### src/rtl/timer_pkg.sv
// Shared definitions for the timer sequencer: register map offsets,
// sequencer states, result codes and the latched command bundle.
package timer_pkg;

    localparam logic [31:0] OFF_CTRL   = 32'h00;
    localparam logic [31:0] OFF_LOAD   = 32'h04;
    localparam logic [31:0] OFF_WDMAX  = 32'h08;
    localparam logic [31:0] OFF_PWM    = 32'h0C;
    localparam logic [31:0] OFF_COUNT  = 32'h10;
    localparam logic [31:0] OFF_STATUS = 32'h14;

    typedef enum logic [3:0] {
        S_IDLE,
        S_WR_PWM,
        S_WR_WDMAX,
        S_WR_CTRL,
        S_WR_LOAD,
        S_SETTLE,
        S_POLL,
        S_DISARM,
        S_DONE
    } state_e;

    typedef enum logic [1:0] {
        RES_OK      = 2'b00,
        RES_TIMEOUT = 2'b01,
        RES_ABORT   = 2'b10,
        RES_BUS_ERR = 2'b11
    } result_e;

    typedef struct packed {
        logic [31:0] load;
        logic [31:0] pwm;
        logic [31:0] wdmax;
        logic [1:0]  mode;
        logic        keep;
    } cmd_t;

endpackage

### src/rtl/timer_seq_if.sv
// Command side and timer register port of the sequencer in one bundle.
// master = sequencer view, slave = requester plus timer view.
interface timer_seq_if;

    logic        cmd_valid;
    logic        cmd_ready;
    logic [31:0] cmd_load;
    logic [31:0] cmd_pwm_thres;
    logic [31:0] cmd_wd_max;
    logic [2:0]  cmd_mode;
    logic        cmd_keep;
    logic        cmd_abort;
    logic        busy;
    logic        done;
    logic [1:0]  result;
    logic        t_rd_en;
    logic        t_wr_en;
    logic [31:0] t_address;
    logic [31:0] t_wr_data;
    logic [31:0] t_rd_data;
    logic        t_ready;
    logic        t_error;

    modport master (
        input  cmd_valid, cmd_load, cmd_pwm_thres, cmd_wd_max,
        input  cmd_mode, cmd_keep, cmd_abort,
        output cmd_ready, busy, done, result,
        output t_rd_en, t_wr_en, t_address, t_wr_data,
        input  t_rd_data, t_ready, t_error
    );

    modport slave (
        output cmd_valid, cmd_load, cmd_pwm_thres, cmd_wd_max,
        output cmd_mode, cmd_keep, cmd_abort,
        input  cmd_ready, busy, done, result,
        input  t_rd_en, t_wr_en, t_address, t_wr_data,
        output t_rd_data, t_ready, t_error
    );

endinterface

### src/rtl/timer_seq.sv
// Bus-master sequencer: programs the timer, waits for expiry by polling
// status, optionally disarms it, then pulses done with a result code.
module timer_seq
    import timer_pkg::*;
#(
    parameter logic [31:0] TIMER_BASE   = 32'h4000_0000,
    parameter int          POLL_TIMEOUT = 1024
) (
    input  logic         clk,
    input  logic         rst,
    timer_seq_if.master  bus
);

    localparam int CW = $clog2(POLL_TIMEOUT + 1);
    localparam logic [CW-1:0] POLL_LAST = CW'(POLL_TIMEOUT - 1);

    state_e      state_q, state_d;
    cmd_t        cmd_q, cmd_d;
    logic [1:0]  settle_q, settle_d;
    logic [CW-1:0] poll_q, poll_d;
    result_e     code_q, code_d;
    result_e     result_q, result_d;
    logic        done_q, done_d;
    logic        rd_q, rd_d;
    logic        wr_q, wr_d;
    logic [31:0] addr_q, addr_d;
    logic [31:0] data_q, data_d;
    logic        ready_q, ready_d;
    logic        busy_q, busy_d;
    logic        active;
    logic        err_win;
    logic        unused_bits;

    assign unused_bits = ^{bus.cmd_mode[0], bus.t_rd_data[31:1]};

    assign active = state_q inside {S_WR_PWM, S_WR_WDMAX, S_WR_CTRL,
                                    S_WR_LOAD, S_SETTLE, S_POLL};
    // t_error reports on the write issued one cycle earlier
    assign err_win = (state_q inside {S_WR_WDMAX, S_WR_CTRL, S_WR_LOAD})
                   || (state_q == S_SETTLE && settle_q == 2'd0);

    always_comb begin
        state_d  = state_q;
        cmd_d    = cmd_q;
        settle_d = settle_q;
        poll_d   = poll_q;
        code_d   = code_q;
        unique case (state_q)
            S_IDLE: begin
                if (bus.cmd_valid) begin
                    cmd_d.load  = bus.cmd_load;
                    cmd_d.pwm   = bus.cmd_pwm_thres;
                    cmd_d.wdmax = bus.cmd_wd_max;
                    cmd_d.mode  = bus.cmd_mode[2:1];
                    cmd_d.keep  = bus.cmd_keep;
                    code_d      = RES_OK;
                    state_d     = S_WR_PWM;
                end
            end
            S_WR_PWM:   state_d = S_WR_WDMAX;
            S_WR_WDMAX: state_d = S_WR_CTRL;
            S_WR_CTRL:  state_d = S_WR_LOAD;
            S_WR_LOAD: begin
                settle_d = 2'd0;
                state_d  = S_SETTLE;
            end
            S_SETTLE: begin
                if (settle_q == 2'd2) begin
                    poll_d  = '0;
                    state_d = S_POLL;
                end else begin
                    settle_d = settle_q + 2'd1;
                end
            end
            S_POLL: begin
                if (poll_q == POLL_LAST) begin
                    code_d  = RES_TIMEOUT;
                    state_d = S_DISARM;
                end else if (bus.t_ready && bus.t_rd_data[0]) begin
                    code_d  = RES_OK;
                    state_d = cmd_q.keep ? S_DONE : S_DISARM;
                end else begin
                    poll_d = poll_q + CW'(1);
                end
            end
            S_DISARM: state_d = S_DONE;
            S_DONE:   state_d = S_IDLE;
            default:  state_d = S_IDLE;
        endcase
        if (active && bus.cmd_abort) begin
            code_d  = RES_ABORT;
            state_d = S_DISARM;
        end else if (err_win && bus.t_error) begin
            code_d  = RES_BUS_ERR;
            state_d = S_DISARM;
        end
    end

    // Outputs are decoded from the next state so they register with it
    always_comb begin
        rd_d     = 1'b0;
        wr_d     = 1'b0;
        addr_d   = '0;
        data_d   = '0;
        done_d   = 1'b0;
        result_d = result_q;
        ready_d  = (state_d == S_IDLE);
        busy_d   = (state_d != S_IDLE);
        unique case (state_d)
            S_WR_PWM: begin
                wr_d   = 1'b1;
                addr_d = TIMER_BASE + OFF_PWM;
                data_d = cmd_d.pwm;
            end
            S_WR_WDMAX: begin
                wr_d   = 1'b1;
                addr_d = TIMER_BASE + OFF_WDMAX;
                data_d = cmd_d.wdmax;
            end
            S_WR_CTRL: begin
                wr_d   = 1'b1;
                addr_d = TIMER_BASE + OFF_CTRL;
                data_d = {29'b0, cmd_d.mode, 1'b1};
            end
            S_WR_LOAD: begin
                wr_d   = 1'b1;
                addr_d = TIMER_BASE + OFF_LOAD;
                data_d = cmd_d.load;
            end
            S_POLL: begin
                rd_d   = 1'b1;
                addr_d = TIMER_BASE + OFF_STATUS;
            end
            S_DISARM: begin
                wr_d   = 1'b1;
                addr_d = TIMER_BASE + OFF_CTRL;
            end
            S_DONE: begin
                done_d   = 1'b1;
                result_d = code_d;
            end
            default: ;
        endcase
    end

    always_ff @(posedge clk or negedge rst) begin
        if (!rst) begin
            state_q  <= S_IDLE;
            cmd_q    <= '0;
            settle_q <= '0;
            poll_q   <= '0;
            code_q   <= RES_OK;
            result_q <= RES_OK;
            done_q   <= 1'b0;
            rd_q     <= 1'b0;
            wr_q     <= 1'b0;
            addr_q   <= '0;
            data_q   <= '0;
            ready_q  <= 1'b1;
            busy_q   <= 1'b0;
        end else begin
            state_q  <= state_d;
            cmd_q    <= cmd_d;
            settle_q <= settle_d;
            poll_q   <= poll_d;
            code_q   <= code_d;
            result_q <= result_d;
            done_q   <= done_d;
            rd_q     <= rd_d;
            wr_q     <= wr_d;
            addr_q   <= addr_d;
            data_q   <= data_d;
            ready_q  <= ready_d;
            busy_q   <= busy_d;
        end
    end

    assign bus.cmd_ready = ready_q;
    assign bus.busy      = busy_q;
    assign bus.done      = done_q;
    assign bus.result    = result_q;
    assign bus.t_rd_en   = rd_q;
    assign bus.t_wr_en   = wr_q;
    assign bus.t_address = addr_q;
    assign bus.t_wr_data = data_q;

endmodule

### src/flat_wrapper.sv
// flat-port wrapper written by rule: the top's interface ports become plain ports
module timer_seq_flat import timer_pkg::*;
#(
    parameter logic [31:0] TIMER_BASE   = 32'h4000_0000,
    parameter int          POLL_TIMEOUT = 1024
)
  (clk, rst, bus_cmd_valid, bus_cmd_load, bus_cmd_pwm_thres, bus_cmd_wd_max, bus_cmd_mode, bus_cmd_keep, bus_cmd_abort, bus_cmd_ready, bus_busy, bus_done, bus_result, bus_t_rd_en, bus_t_wr_en, bus_t_address, bus_t_wr_data, bus_t_rd_data, bus_t_ready, bus_t_error);
  timer_seq_if bus_i ();
  input  logic clk;
  input  logic rst;
  input wire logic [$bits(bus_i.cmd_valid)-1:0] bus_cmd_valid;
  input wire logic [$bits(bus_i.cmd_load)-1:0] bus_cmd_load;
  input wire logic [$bits(bus_i.cmd_pwm_thres)-1:0] bus_cmd_pwm_thres;
  input wire logic [$bits(bus_i.cmd_wd_max)-1:0] bus_cmd_wd_max;
  input wire logic [$bits(bus_i.cmd_mode)-1:0] bus_cmd_mode;
  input wire logic [$bits(bus_i.cmd_keep)-1:0] bus_cmd_keep;
  input wire logic [$bits(bus_i.cmd_abort)-1:0] bus_cmd_abort;
  output wire logic [$bits(bus_i.cmd_ready)-1:0] bus_cmd_ready;
  output wire logic [$bits(bus_i.busy)-1:0] bus_busy;
  output wire logic [$bits(bus_i.done)-1:0] bus_done;
  output wire logic [$bits(bus_i.result)-1:0] bus_result;
  output wire logic [$bits(bus_i.t_rd_en)-1:0] bus_t_rd_en;
  output wire logic [$bits(bus_i.t_wr_en)-1:0] bus_t_wr_en;
  output wire logic [$bits(bus_i.t_address)-1:0] bus_t_address;
  output wire logic [$bits(bus_i.t_wr_data)-1:0] bus_t_wr_data;
  input wire logic [$bits(bus_i.t_rd_data)-1:0] bus_t_rd_data;
  input wire logic [$bits(bus_i.t_ready)-1:0] bus_t_ready;
  input wire logic [$bits(bus_i.t_error)-1:0] bus_t_error;
  assign bus_i.cmd_valid = bus_cmd_valid;
  assign bus_i.cmd_load = bus_cmd_load;
  assign bus_i.cmd_pwm_thres = bus_cmd_pwm_thres;
  assign bus_i.cmd_wd_max = bus_cmd_wd_max;
  assign bus_i.cmd_mode = bus_cmd_mode;
  assign bus_i.cmd_keep = bus_cmd_keep;
  assign bus_i.cmd_abort = bus_cmd_abort;
  assign bus_cmd_ready = bus_i.cmd_ready;
  assign bus_busy = bus_i.busy;
  assign bus_done = bus_i.done;
  assign bus_result = bus_i.result;
  assign bus_t_rd_en = bus_i.t_rd_en;
  assign bus_t_wr_en = bus_i.t_wr_en;
  assign bus_t_address = bus_i.t_address;
  assign bus_t_wr_data = bus_i.t_wr_data;
  assign bus_i.t_rd_data = bus_t_rd_data;
  assign bus_i.t_ready = bus_t_ready;
  assign bus_i.t_error = bus_t_error;
  timer_seq #(.TIMER_BASE(TIMER_BASE), .POLL_TIMEOUT(POLL_TIMEOUT)) u_core (.clk(clk), .rst(rst), .bus(bus_i));
endmodule
### config.mk
export PLATFORM = asap7
export DESIGN_NAME = timer_seq_flat
export DESIGN_NICKNAME = d
export VERILOG_FILES = /design/src/rtl/timer_pkg.sv /design/src/rtl/timer_seq_if.sv /design/src/rtl/timer_seq.sv /design/src/flat_wrapper.sv
export SDC_FILE = /design/constraint.sdc
export NUM_CORES = 1
export LEC_CHECK = 0
export BUFFER_PORTS_ARGS = -buffer_cell BUFx2_ASAP7_75t_R
export CAP_MARGIN = 30
export CORE_ASPECT_RATIO = 1.4
export CORE_MARGIN = 1
export CORE_UTILIZATION = 45
export CORNER = WC
export CTS_CLUSTER_SIZE = 28
export DETAILED_ROUTE_END_ITERATION = 16
export PLACE_DENSITY = 0.74
export SETUP_SLACK_MARGIN = 15.0
export SLEW_MARGIN = 10
export SYNTH_ARGS = -nofsm -noshare
export SYNTH_HDL_FRONTEND = slang
export SYNTH_SLANG_ARGS = --single-unit
### constraint.sdc
# times in ps, capacitances in fF
create_clock -name clk -period 1760 [get_ports clk]
set_clock_uncertainty 5 [all_clocks]
set_input_delay 88 -clock clk [delete_from_list [all_inputs] [get_ports clk]]
set_output_delay 88 -clock clk [all_outputs]
set_load 1 [all_outputs]
# == After elaboration in Yosys (flattened, before gate mapping) ==
# Cells that the tools add are included.
# totals
ff_bits,188
in_bits,138
output_inout_bits,71
word_cells,84
# op_classes
add_sub_neg,2
eq_ne,20
n_mux,27
n_reduce_logical,18
# ops
cell,count
$mux 99,2
$pmux 31 s5,1
$pmux 32 s4,1
$mux 11,3
$pmux 4 s8,1
$eq 4x3->1 const B,7
$mux 4,7
$pmux 11 s2,1
$eq 4x2->1 const B,4
$mux 2,6
$add 11x1->11 const B,1
$eq 11x10->1 const B,1
$eq 4x1->1 const B,2
$logic_not 4->1,2
$ne 2x2->1 const B,4
$pmux 2 s2,2
$reduce_bool 6->1,1
$reduce_or 5->1,1
$eq 4x4->1 const B,1
$logic_and 1x1->1,4
$reduce_and 2->1,2
$reduce_and 4->1,1
$reduce_bool 2->1,2
$reduce_bool 4->1,1
7 further kinds,9

# == Longest topological paths before layout ==
# Gate-level depths: netlist of the first run.
# depth
depth_word,9
depth_mapped,10
mapped_depth_nobuf,6

# == Worst setup path after synthesis of the first run ==
# OpenSTA, ideal clock, no wires.
# synth_path
path_kind,register -> register
from,register u_core.poll_q[0]
to,"register u_core.data_q[22], in the netlist u_core.bus.t_wr_data[22]"
setup_ps,13.8
arrival_ps,565.3
required_time_ps,1741.2
slack_ps,1175.9
stages_incl_launch_ff,10
path_buffers,3
synth_period_minus_slack_ps,584.1
path_cell_list,DFFASRHQNx1 -> OR4x1 -> OR5x1 -> BUFx3 -> OA21x2 -> OA211x2 -> AND2x4 -> BUFx6f -> BUFx12f -> AO222x2
# synth_between
elab_chain_len,7
elab_cells_between_ends,10
cone_classes,eq/ne (5); mux (5)
# synth_rtl
item,line_no,source
from (decl),timer_seq.sv:20,"logic [CW-1:0] poll_q, poll_d;"
from (signal assigned),timer_seq.sv:165,poll_q <= poll_d;
$eq 11x10->1 *,timer_seq.sv:76,if (poll_q == POLL_LAST) begin
$mux 4 *,timer_seq.sv:76,
$pmux 4 s8 *,timer_seq.sv:48,unique case (state_q)
$mux 4 *,timer_seq.sv:93,end else if (err_win && bus.t_error) begin
$mux 4 *,timer_seq.sv:90,if (active && bus.cmd_abort) begin
$eq 4x3->1 (tied with other cells),timer_seq.sv:109,unique case (state_d)
$pmux 32 s4 *,timer_seq.sv:109,
via u_core.data_d[22],timer_seq.sv:27,"logic [31:0] data_q, data_d;"
to (signal assigned),timer_seq.sv:172,data_q <= data_d;
to (decl),timer_seq.sv:27,
# Mark *: on every way through the listed nets, which the timed path passes. The rest lies on a longest branch.
# A chain may end at the register's enable or synchronous reset.

# == Final worst setup path of the first run ==
# layout_path
from,register u_core.poll_q[0]
to,"register u_core.data_q[4], in the netlist u_core.bus.t_wr_data[4]"
# Same word-level chain as after synthesis.

==> results.toml, run 1 <==
[route]
wl_m2_um = 627
dr_wl_m3_mm = 1.03
firstDrtPassIters = 4
drt_iter0_drc = 139
topRoutingLayerUsed = "M5"
drc_errors = 0
ant_nets = 0
vias = 6465
wl_mm = 1.92
avgRoutedWirePerCell_um = 1.87
m4_length_um = 156
vias_per_cell = 6.30

[synth]
yosysUniqueCellTypes = 33
yosys.area.top_type = "DFFASRHQNx1"
yosys_warnings = 1
synth_comb_area_leader = "compound AO/OA/AOI/OAI gates"
synthSimpleGateAreaFrac = 0.162
synth.area.top_cells = "DFFASRHQNx1, NAND2x1, OA21x2"
yosysSeqAreaShare = 0.558
netlist_area_sq_um = 86.2
synth-seq-cells = 127
synth_top_area_share = 0.558
synth_area_per_cell_sq_um = 0.160
synth_xor_xnor_area_share = 0.00372
syn_inst = 538
synth_compound_area_frac = 0.191
synthAdderAreaFrac = 0

[cts]
cts-htree-levels = 4
cts_root_buf = "BUFx4"
clkLatencyLatePin_ps = 122
postCtsSetupRepairBufs = 0
clockBufferDepth = 2
ctsHoldBuffers = 67
cts.sinks = 127
clk_pin_slew_worst_paths_ps = 22
cts_buffers = 17
cts_tree = "done"
cts_resized = 0

[power]
p_int_mw = 0.217
swShare = 0.325
combPwrFrac = 0.418
p_clk_frac = 0.216
p_leak_nw = 1100
seqPwrFrac = 0.366
ir_drop_mv = 0.913
p_switching_mw = 0.105
p_per_area_nw_per_um2 = 2800

[sta]
relSlewSlack = 0.143
finalHoldViolCount = 0
slew_viol_final = 0
fin_crit_ps = 742
setup_tns_ps = 0
final.period_utilization = 0.421
tightest_slew_ps = 274
setup_viol = 0
setup_slack_ps = 1018
rsz0062_at_grt = "no"
fmax_ghz = 1.35

[worst_hold_path]
worstHoldPathType = "in2reg"

[die]
io_pins = 209
dieArea_sq_um = 252
core_region_area_sq_um = 189
die_h_um = 18.4
start_util = 0.456
fp.dieW_um = 13.7
num_rows = 60

[worst_setup_path]
crit_required_ps = 1841
cp-start-kind = "register"
crit_arrival_ps = 823
crit_type = "reg2reg"
worstPathMaxFanout = 24
end_kind = "register"

[cells_and_area]
antennaDiodeCount = 0
final_common_cell = "BUFx2"
final_nets = 1031
final_cell_mix = "BUFx2, DFFASRHQNx1, TIEHIx1"
area_growth_pct = 33.9
drive_above_1_share = 0.443

[placed_design]
portBuffers = 148
dp_hpwl_mm = 1.36
dp_slack_ps = 1028
place.gp.congestion = 0.560

[flow_run]
max_cap_violations = 0

[global_route]
grt_pass1_vias = 6190
overflow = 0
track_usage = 0.0907
grt_max_degree = 84
grt_pass1_wl_mm = 2.98

[status]
outcome = "complete, no violations"
[synthesized netlist by cell type]
cell,count
AND2x2,16
AND3x1,14
TIEHIx1,1
AO221x1,6
TIELOx1,1
AO222x2,24
AOI221x1,1
OA22x2,2
NOR2x1,6
BUFx6f,1
NAND2x1,82
INVx1,58
OA21x2,70
OAI22x1,1
AO21x1,9
BUFx2,58
AO32x1,3
XOR2x2,2
AO211x2,3
AND2x4,1
OA211x2,2
OR3x1,10
OR5x1,2
OAI21x1,6
OR4x1,8
AOI21x1,7
BUFx12f,1
NOR3x1,1
OR2x2,5
BUFx3,1
DFFASRHQNx1,127
AND4x1,6
AND5x1,3
[metrics by stage]
stage	utilization	total power, mW	instances	area, sq um	hold slack, ps
after floorplan	-	0.230	691	92.9	40.2
after global placement	0.545	0.247	903	103	78.7
after detailed placement	0.545	0.250	903	103	80.9
after CTS	0.598	0.322	1002	113	2.18
after global routing	0.611	0.333	1026	115	0.127
final	0.611	0.323	1026	115	8.40
[routing by layer]
| layer | up-vias | track usage |
|---|---|---|
| M7 | - | 0 |
| M6 | 0 | 0 |
| M5 | 0 | 0.0397 |
| M4 | 114 | 0.0278 |
| M3 | 456 | 0.195 |
| M2 | 3534 | 0.182 |
| M1 | 2361 | - |
[layout make-up]
class	count	area [sq um]
tie	155	6.78
multi-input combinational	290	30.7
sequential	127	48.1
fill	967	73.5
inverter	58	2.54
timing repair buffer	244	18.5
clock inverter	10	0.919
tap	120	3.50
clock buffer	22	4.30
[power by group through the flow]
stage | Clock [mW] | Combinational (mW) | Sequential, mW
after floorplan | 0 | 0.115 | 0.115
after global placement | 0 | 0.128 | 0.119
after detailed placement | 0 | 0.131 | 0.119
after CTS | 0.0708 | 0.133 | 0.118
after global routing | 0.0727 | 0.141 | 0.119
final | 0.0697 | 0.135 | 0.118
[worst max-delay path: stages (launching register included)]
cell         delay (ps)
DFFASRHQNx1         121
OR4x1                86
OR5x1               114
AOI21x1              44
OA211x2              58
AND3x1               86
BUFx2               109
AO221x1              77
[cells by family (layout without fill, tap and decap cells)]
family	Yosys count	in the layout
AOI/OAI and AO/OA	134	134
buffers and inverters	119	334
and+or+nand+nor	154	154
other	2	155
DFF	127	127
xor gates and xnor gates	2	2
[sequential cells by signal, indices dropped and copies added, names as in the netlist]
name / count
u_core.cmd_q: 67
u_core.bus.t_wr_data: 32
u_core.poll_q: 11
u_core.bus.t_address: 4
u_core.state_q: 3
u_core.bus.result: 2
u_core.code_q: 2
u_core.settle_q: 2
u_core.bus.busy: 1
u_core.bus.cmd_ready: 1
u_core.bus.done: 1
u_core.bus.t_wr_en: 1
[path summary, 6_finish.rpt]
| check | from | end | slack, ps | cells past startpoint |
|---|---|---|---|---|
| worst min register to register | u_core.bus.result[1] | u_core.bus.result[1] | 81 | 1 |
| max in group asynchronous | rst | u_core.bus.cmd_ready | 1462 | 3 |
| worst max register to register | u_core.poll_q[0] | u_core.bus.t_wr_data[4] | 1018 | 7 |
| min in group asynchronous | rst | u_core.cmd_q[16] | 14 | 2 |
| worst min-delay path | bus_cmd_pwm_thres[11] | u_core.bus.t_wr_data[11] | 8 | 2 |
| worst max-delay path | u_core.poll_q[0] | u_core.bus.t_wr_data[4] | 1018 | 7 |
Power figures use the tool's default switching activity.
==> inputs of run 2 (changes only) <==
--- a/config.mk
+++ b/config.mk
@@ -13,7 +13,7 @@
 export CORNER = WC
 export CTS_CLUSTER_SIZE = 28
 export DETAILED_ROUTE_END_ITERATION = 16
-export PLACE_DENSITY = 0.74
+export PLACE_DENSITY = 0.77
 export SETUP_SLACK_MARGIN = 15.0
 export SLEW_MARGIN = 10
 export SYNTH_ARGS = -nofsm -noshare
==> constraint.sdc (replaced) <==
# times in ps, capacitances in fF
create_clock -name clk -period 610 [get_ports clk]
set_clock_uncertainty 5 [all_clocks]
set_input_delay 30.5 -clock clk [delete_from_list [all_inputs] [get_ports clk]]
set_output_delay 30.5 -clock clk [all_outputs]
set_load 1 [all_outputs]
==> results.toml, run 2 (same netlist as run 1, synthesis figures left out) <==
[placed_design]
dp.cells = 919
place.gp.congestion = 0.541
dp_hpwl_mm = 1.31
portBuffers = 148
dp_slack_ps = 26.5

[worst_hold_path]
worstHoldPathType = "in2reg"
hold_start = "bus_t_ready"
hold_depth = 5
whs_endpoint = "u_core.poll_q[8]"

[cells_and_area]
final_common_cell = "BUFx2"
area_growth_pct = 52.0
final_cell_mix = "BUFx2, DFFASRHQNx1, TIEHIx1"
final_nets = 1254
drive_above_1_share = 0.552
antennaDiodeCount = 0
top_register = "u_core.cmd_q"
layout.cells.non_filler = 1248
largest_reg_flops = 67

[sta]
final.period_utilization = 0.964
worst_hold_slack_ps = 0.838
relSlewSlack = 0.483
setup_viol = 0
finalHoldViolCount = 0
fmax_ghz = 1.70
slew_viol_final = 0
tightest_slew_ps = 165
rsz0062_at_grt = "no"
setup_tns_ps = 0
fin_crit_ps = 588
setup_slack_ps = 21.7

[global_route]
grt_pass1_wl_mm = 3.19
grt-busiest-layer = "M3"
use_m3 = 0.216
grtUsagem2 = 0.195
track_usage = 0.0980
grt_pass1_vias = 6706
overflow = 0
grt_max_degree = 67
grtUsagem4 = 0.0319

[die]
start_util = 0.456
core_region_area_sq_um = 189
fp.dieW_um = 13.7
io_pins = 209
dieArea_sq_um = 252
die_h_um = 18.4
num_rows = 60

[route]
firstDrtPassIters = 4
vias_per_cell = 6.04
avgRoutedWirePerCell_um = 1.80
drc_errors = 0
wl_mm = 2.25
vias = 7542
ant_nets = 0
drt_iter0_drc = 125

[power]
swShare = 0.323
ir_drop_mv = 2.96
p_per_area_nw_per_um2 = 7620
combPwrFrac = 0.475
seqPwrFrac = 0.334
p_switching_mw = 0.323
p_clk_frac = 0.191
p_int_mw = 0.675
p_leak_nw = 1300

[cts]
cts.sinks = 127
clockBufferDepth = 2
cts_buffers = 17
clkLatencyLatePin_ps = 121
cts_tree = "done"
cts-htree-levels = 4
clk_pin_slew_worst_paths_ps = 21
cts_root_buf = "BUFx4"

[worst_setup_path]
timing.rr.start = "u_core.poll_q[2]"
crit_arrival_ps = 691
end_kind = "register"
path_cells = "OR4x1, OR5x1, OA21x2, OA211x2, AND3x1, BUFx3, AO222x2"
r2r_end = "u_core.bus.t_wr_data[16]"
crit_type = "reg2reg"
cp-start-kind = "register"
rr_worst_depth = 7
cp_slowest_cell = "DFFASRHQNx1"
worstPathMaxFanout = 20
r2r_slack_ps = 22
crit_required_ps = 713
cpPeakStageDelay_ps = 107

[flow_run]
max_cap_violations = 0

[status]
outcome = "complete, no violations"
run 2: worst max-delay path by stage:
stage	cells after the start	endpoint	startpoint
after floorplan	9	u_core.bus.t_wr_data[22]	u_core.poll_q[0]
after global placement	7	u_core.bus.t_wr_data[24]	u_core.poll_q[6]
after detailed placement	7	u_core.bus.t_wr_data[16]	u_core.poll_q[6]
after CTS	7	u_core.bus.t_wr_data[16]	u_core.poll_q[6]
after global routing	7	u_core.bus.t_wr_data[19]	u_core.bus.done
final	7	u_core.bus.t_wr_data[16]	u_core.poll_q[2]
run 2: repair_timing:
item	CTS	global route
setup endpoints to repair	0	31
hold endpoints to repair	166	163
hold buffers	191	103
setup buffers	0	4
run 2: layout make-up:
type,count,area [sq um]
Fill cell,825,57.9
Clock buffer,23,4.17
Inverter,58,2.54
Tie cell,155,6.78
Sequential cell,127,48.1
Multi-Input combinational cell,290,30.7
Tap cell,120,3.50
Clock inverter,8,0.671
Timing Repair Buffer,467,34.5
run 2: per-stage QoR:
stage | power, mW | cell area, sq um | utilization
global route | 1.03 | 131 | 0.693
finish | 0.999 | 131 | 0.693
global placement | 0.722 | 104 | 0.552
detailed placement | 0.727 | 104 | 0.552
CTS | 0.980 | 123 | 0.652
floorplan | 0.662 | 92.9 | -
run 2: critical path: cells and delay by family, from the launching register on:
| kind | cells | cell delay, ps |
|---|---|---|
| AOI/OAI and AO/OA | 3 | 202 |
| and+or+nand+nor | 3 | 198 |
| DFF | 1 | 107 |
| buffers and inverters | 1 | 53 |
run 2: per-layer routing:
| layer | wire, um | vias to the layer above |
|---|---|---|
| M1 | - | 2806 |
| M2 | 694 | 4089 |
| M3 | 1230 | 517 |
| M4 | 212 | 126 |
| M5 | 108 | 4 |
| M6 | 0 | 0 |
| M7 | 0 | - |
run 2: power groups by stage:
stage | clock [mW] | sequential [mW] | combinational, mW
2_1_floorplan | 0 | 0.331 | 0.331
3_3_place_gp | 0 | 0.335 | 0.387
3_5_place_dp | 0 | 0.336 | 0.391
4_1_cts | 0.192 | 0.333 | 0.455
5_1_grt | 0.199 | 0.337 | 0.495
6_report | 0.190 | 0.334 | 0.475
==> inputs of run 3 (changes only) <==
--- a/config.mk
+++ b/config.mk
@@ -5,6 +5,7 @@
 export SDC_FILE = /design/constraint.sdc
 export NUM_CORES = 1
 export LEC_CHECK = 0
+export ABC_AREA = 1
 export BUFFER_PORTS_ARGS = -buffer_cell BUFx2_ASAP7_75t_R
 export CAP_MARGIN = 30
 export CORE_ASPECT_RATIO = 1.4
@@ -13,7 +14,7 @@
 export CORNER = WC
 export CTS_CLUSTER_SIZE = 28
 export DETAILED_ROUTE_END_ITERATION = 16
-export PLACE_DENSITY = 0.77
+export PLACE_DENSITY = 0.75
 export SETUP_SLACK_MARGIN = 15.0
 export SLEW_MARGIN = 10
 export SYNTH_ARGS = -nofsm -noshare
==> results.toml, run 3 <==
[synth]
synth_top_area_share = 0.479
synth_area_per_cell_sq_um = 0.138
synth-seq-cells = 127
yosys-top-cells-count = "DFFASRHQNx1, BUFx2, NOR2x1, NAND2x1, AO21x1"
yosysUniqueCellTypes = 35
async_reset_ff_frac = 1.00
yosys.area.top_type = "DFFASRHQNx1"
netlist_area_sq_um = 100
synthFlopType = "DFFASRHQNx1"
yosysSeqAreaShare = 0.479
synth.area.top_cells = "DFFASRHQNx1, NOR2x1, BUFx2"
yosysMostFrequentCell = "DFFASRHQNx1"
yosys_warnings = 1
syn_inst = 729

[global_route]
grt_pass1_vias = 7647
grt_max_degree = 59
track_usage = 0.0933
overflow = 0
grt_pass1_wl_mm = 3.46

[sta]
tightest_slew_ps = 220
finalHoldViolCount = 0
slew_viol_final = 0
fin_crit_ps = 573
rsz0062_at_grt = "yes"
relSlewSlack = 0.312
final.period_utilization = 0.940
fmax_ghz = 1.74
setup_viol = 0
setup_tns_ps = 0

[power]
p_switching_mw = 0.398
ir_drop_mv = 3.28
p_int_mw = 0.688
p_per_area_nw_per_um2 = 7630
combPwrFrac = 0.493
p_leak_nw = 1430
seqPwrFrac = 0.308
power_mw = 1.09
p_clk_frac = 0.199
swShare = 0.366

[route]
dr_wl_m3_mm = 1.26
firstDrtPassIters = 4
wl_m2_um = 697
vias = 7998
avgRoutedWirePerCell_um = 1.65
drt_iter0_drc = 146
ant_nets = 0
vias_per_cell = 5.73
wl_mm = 2.30
drc_errors = 0
m4_length_um = 205

[flow_run]
max_cap_violations = 0

[cells_and_area]
antennaDiodeCount = 0
final_cell_mix = "BUFx2, DFFASRHQNx1, TIEHIx1"
top_register = "u_core.cmd_q"
final_nets = 1392
largest_reg_flops = 67
final_common_cell = "BUFx2"
drive_above_1_share = 0.427
area_growth_pct = 41.8

[worst_setup_path]
cp-start-kind = "register"
crit_required_ps = 691
cpPeakStageDelay_ps = 132
cp_slowest_cell = "DFFASRHQNx1"
crit_type = "reg2reg"
end_kind = "register"
path_cells = "INVx4, NOR2x2, NAND2x2, AOI21x1, AOI21x1, NAND3x2, NOR2x2, BUFx6f, NAND2x1, NAND2x1"
crit_arrival_ps = 655
worstPathMaxFanout = 32

[cts]
cts_tree = "done"
cts_buffers = 17
clockBufferDepth = 2
cts-htree-levels = 4
clkLatencyLatePin_ps = 122
cts.sinks = 127
clk_pin_slew_worst_paths_ps = 21
cts_root_buf = "BUFx4"

[status]
outcome = "complete, no violations"

[die]
core_region_area_sq_um = 221
num_rows = 65
fp.dieW_um = 14.6
die_h_um = 19.7
start_util = 0.455
io_pins = 209
dieArea_sq_um = 288

[worst_hold_path]
worstHoldPathType = "in2reg"

[placed_design]
place.gp.congestion = 0.553
dp_hpwl_mm = 1.40
portBuffers = 148
==> run 3: critical path, delay by kind of cell (launching register included) <==
family | cells | cell delay [ps]
buffers and inverters | 2 | 90
AO/OA/AOI/OAI | 2 | 104
flip-flops | 1 | 132
AND/OR/NAND/NOR | 6 | 195
==> run 3: logic make-up (layout without fill, tap and decap cells) <==
group,count (synthesis),after routing,share of synthesized area
AOI/OAI and AO/OA,148,148,0.151
xor gates and xnor gates,3,3,0.00479
buffers and inverters,199,584,0.129
DFF,127,127,0.479
other,2,155,0.000871
and+or+nand+nor,250,250,0.235
==> run 3: through the flow <==
step	hold slack [ps]	worst slack, ps	utilization	instances	area [sq um]
after floorplan	-17.3	78.4	-	882	107
after global placement	55.8	25.8	0.518	1061	114
after detailed placement	58.8	23.0	0.518	1061	114
after CTS	-53.2	16.2	0.618	1315	136
after global routing	-0.627	14.2	0.645	1397	143
final	3.55	36.6	0.645	1397	143
==> run 3: path summary, 6_finish.rpt <==
check,slack [ps],from,cells past startpoint,end
setup / recovery,37,u_core.bus.done,10,u_core.bus.t_wr_data[27]
setup reg to reg,37,u_core.bus.done,10,u_core.bus.t_wr_data[27]
min in group asynchronous,10,rst,5,u_core.cmd_q[8]
hold / removal,4,bus_cmd_pwm_thres[24],6,u_core.bus.t_wr_data[24]
hold reg to reg,82,u_core.poll_q[5],1,u_core.poll_q[5]
max in group asynchronous,491,rst,5,u_core.bus.cmd_ready
==> run 3: routing by layer <==
layer / up-vias / GRT usage
M7: - / 0
M4: 135 / 0.0271
M6: 0 / 0
M5: 2 / 0.0395
M1: 3102 / -
M2: 4285 / 0.177
M3: 474 / 0.210
==> run 3: timing repair <==
| action | CTS | global route |
|---|---|---|
| endpoints found under the hold margin | 158 | 30 |
| endpoints found under the setup margin | 1 | 32 |
| hold buffers | 221 | 75 |
| gates cloned | 0 | 0 |
| pin swaps | 0 | 3 |
| setup buffers | 1 | 7 |
==> run 3: area by class of cell <==
| cell class | instances | area [sq um] |
|---|---|---|
| clock inverters | 1 | 0.0729 |
| fillers | 1031 | 78.3 |
| clock buffers | 31 | 5.55 |
| multi-input cells | 401 | 39.3 |
| well taps | 130 | 3.79 |
| inverters | 81 | 3.72 |
| flip-flops and latches | 127 | 48.1 |
| tie cells | 155 | 6.78 |
| repair buffers | 471 | 35.2 |
==> run 3: power by group through the flow <==
stage | sequential (mW) | clock, mW | combinational, mW
6_report | 0.335 | 0.216 | 0.536
5_1_grt | 0.339 | 0.225 | 0.563
4_1_cts | 0.335 | 0.217 | 0.516
3_5_place_dp | 0.340 | 0 | 0.438
3_3_place_gp | 0.338 | 0 | 0.433
2_1_floorplan | 0.337 | 0 | 0.430
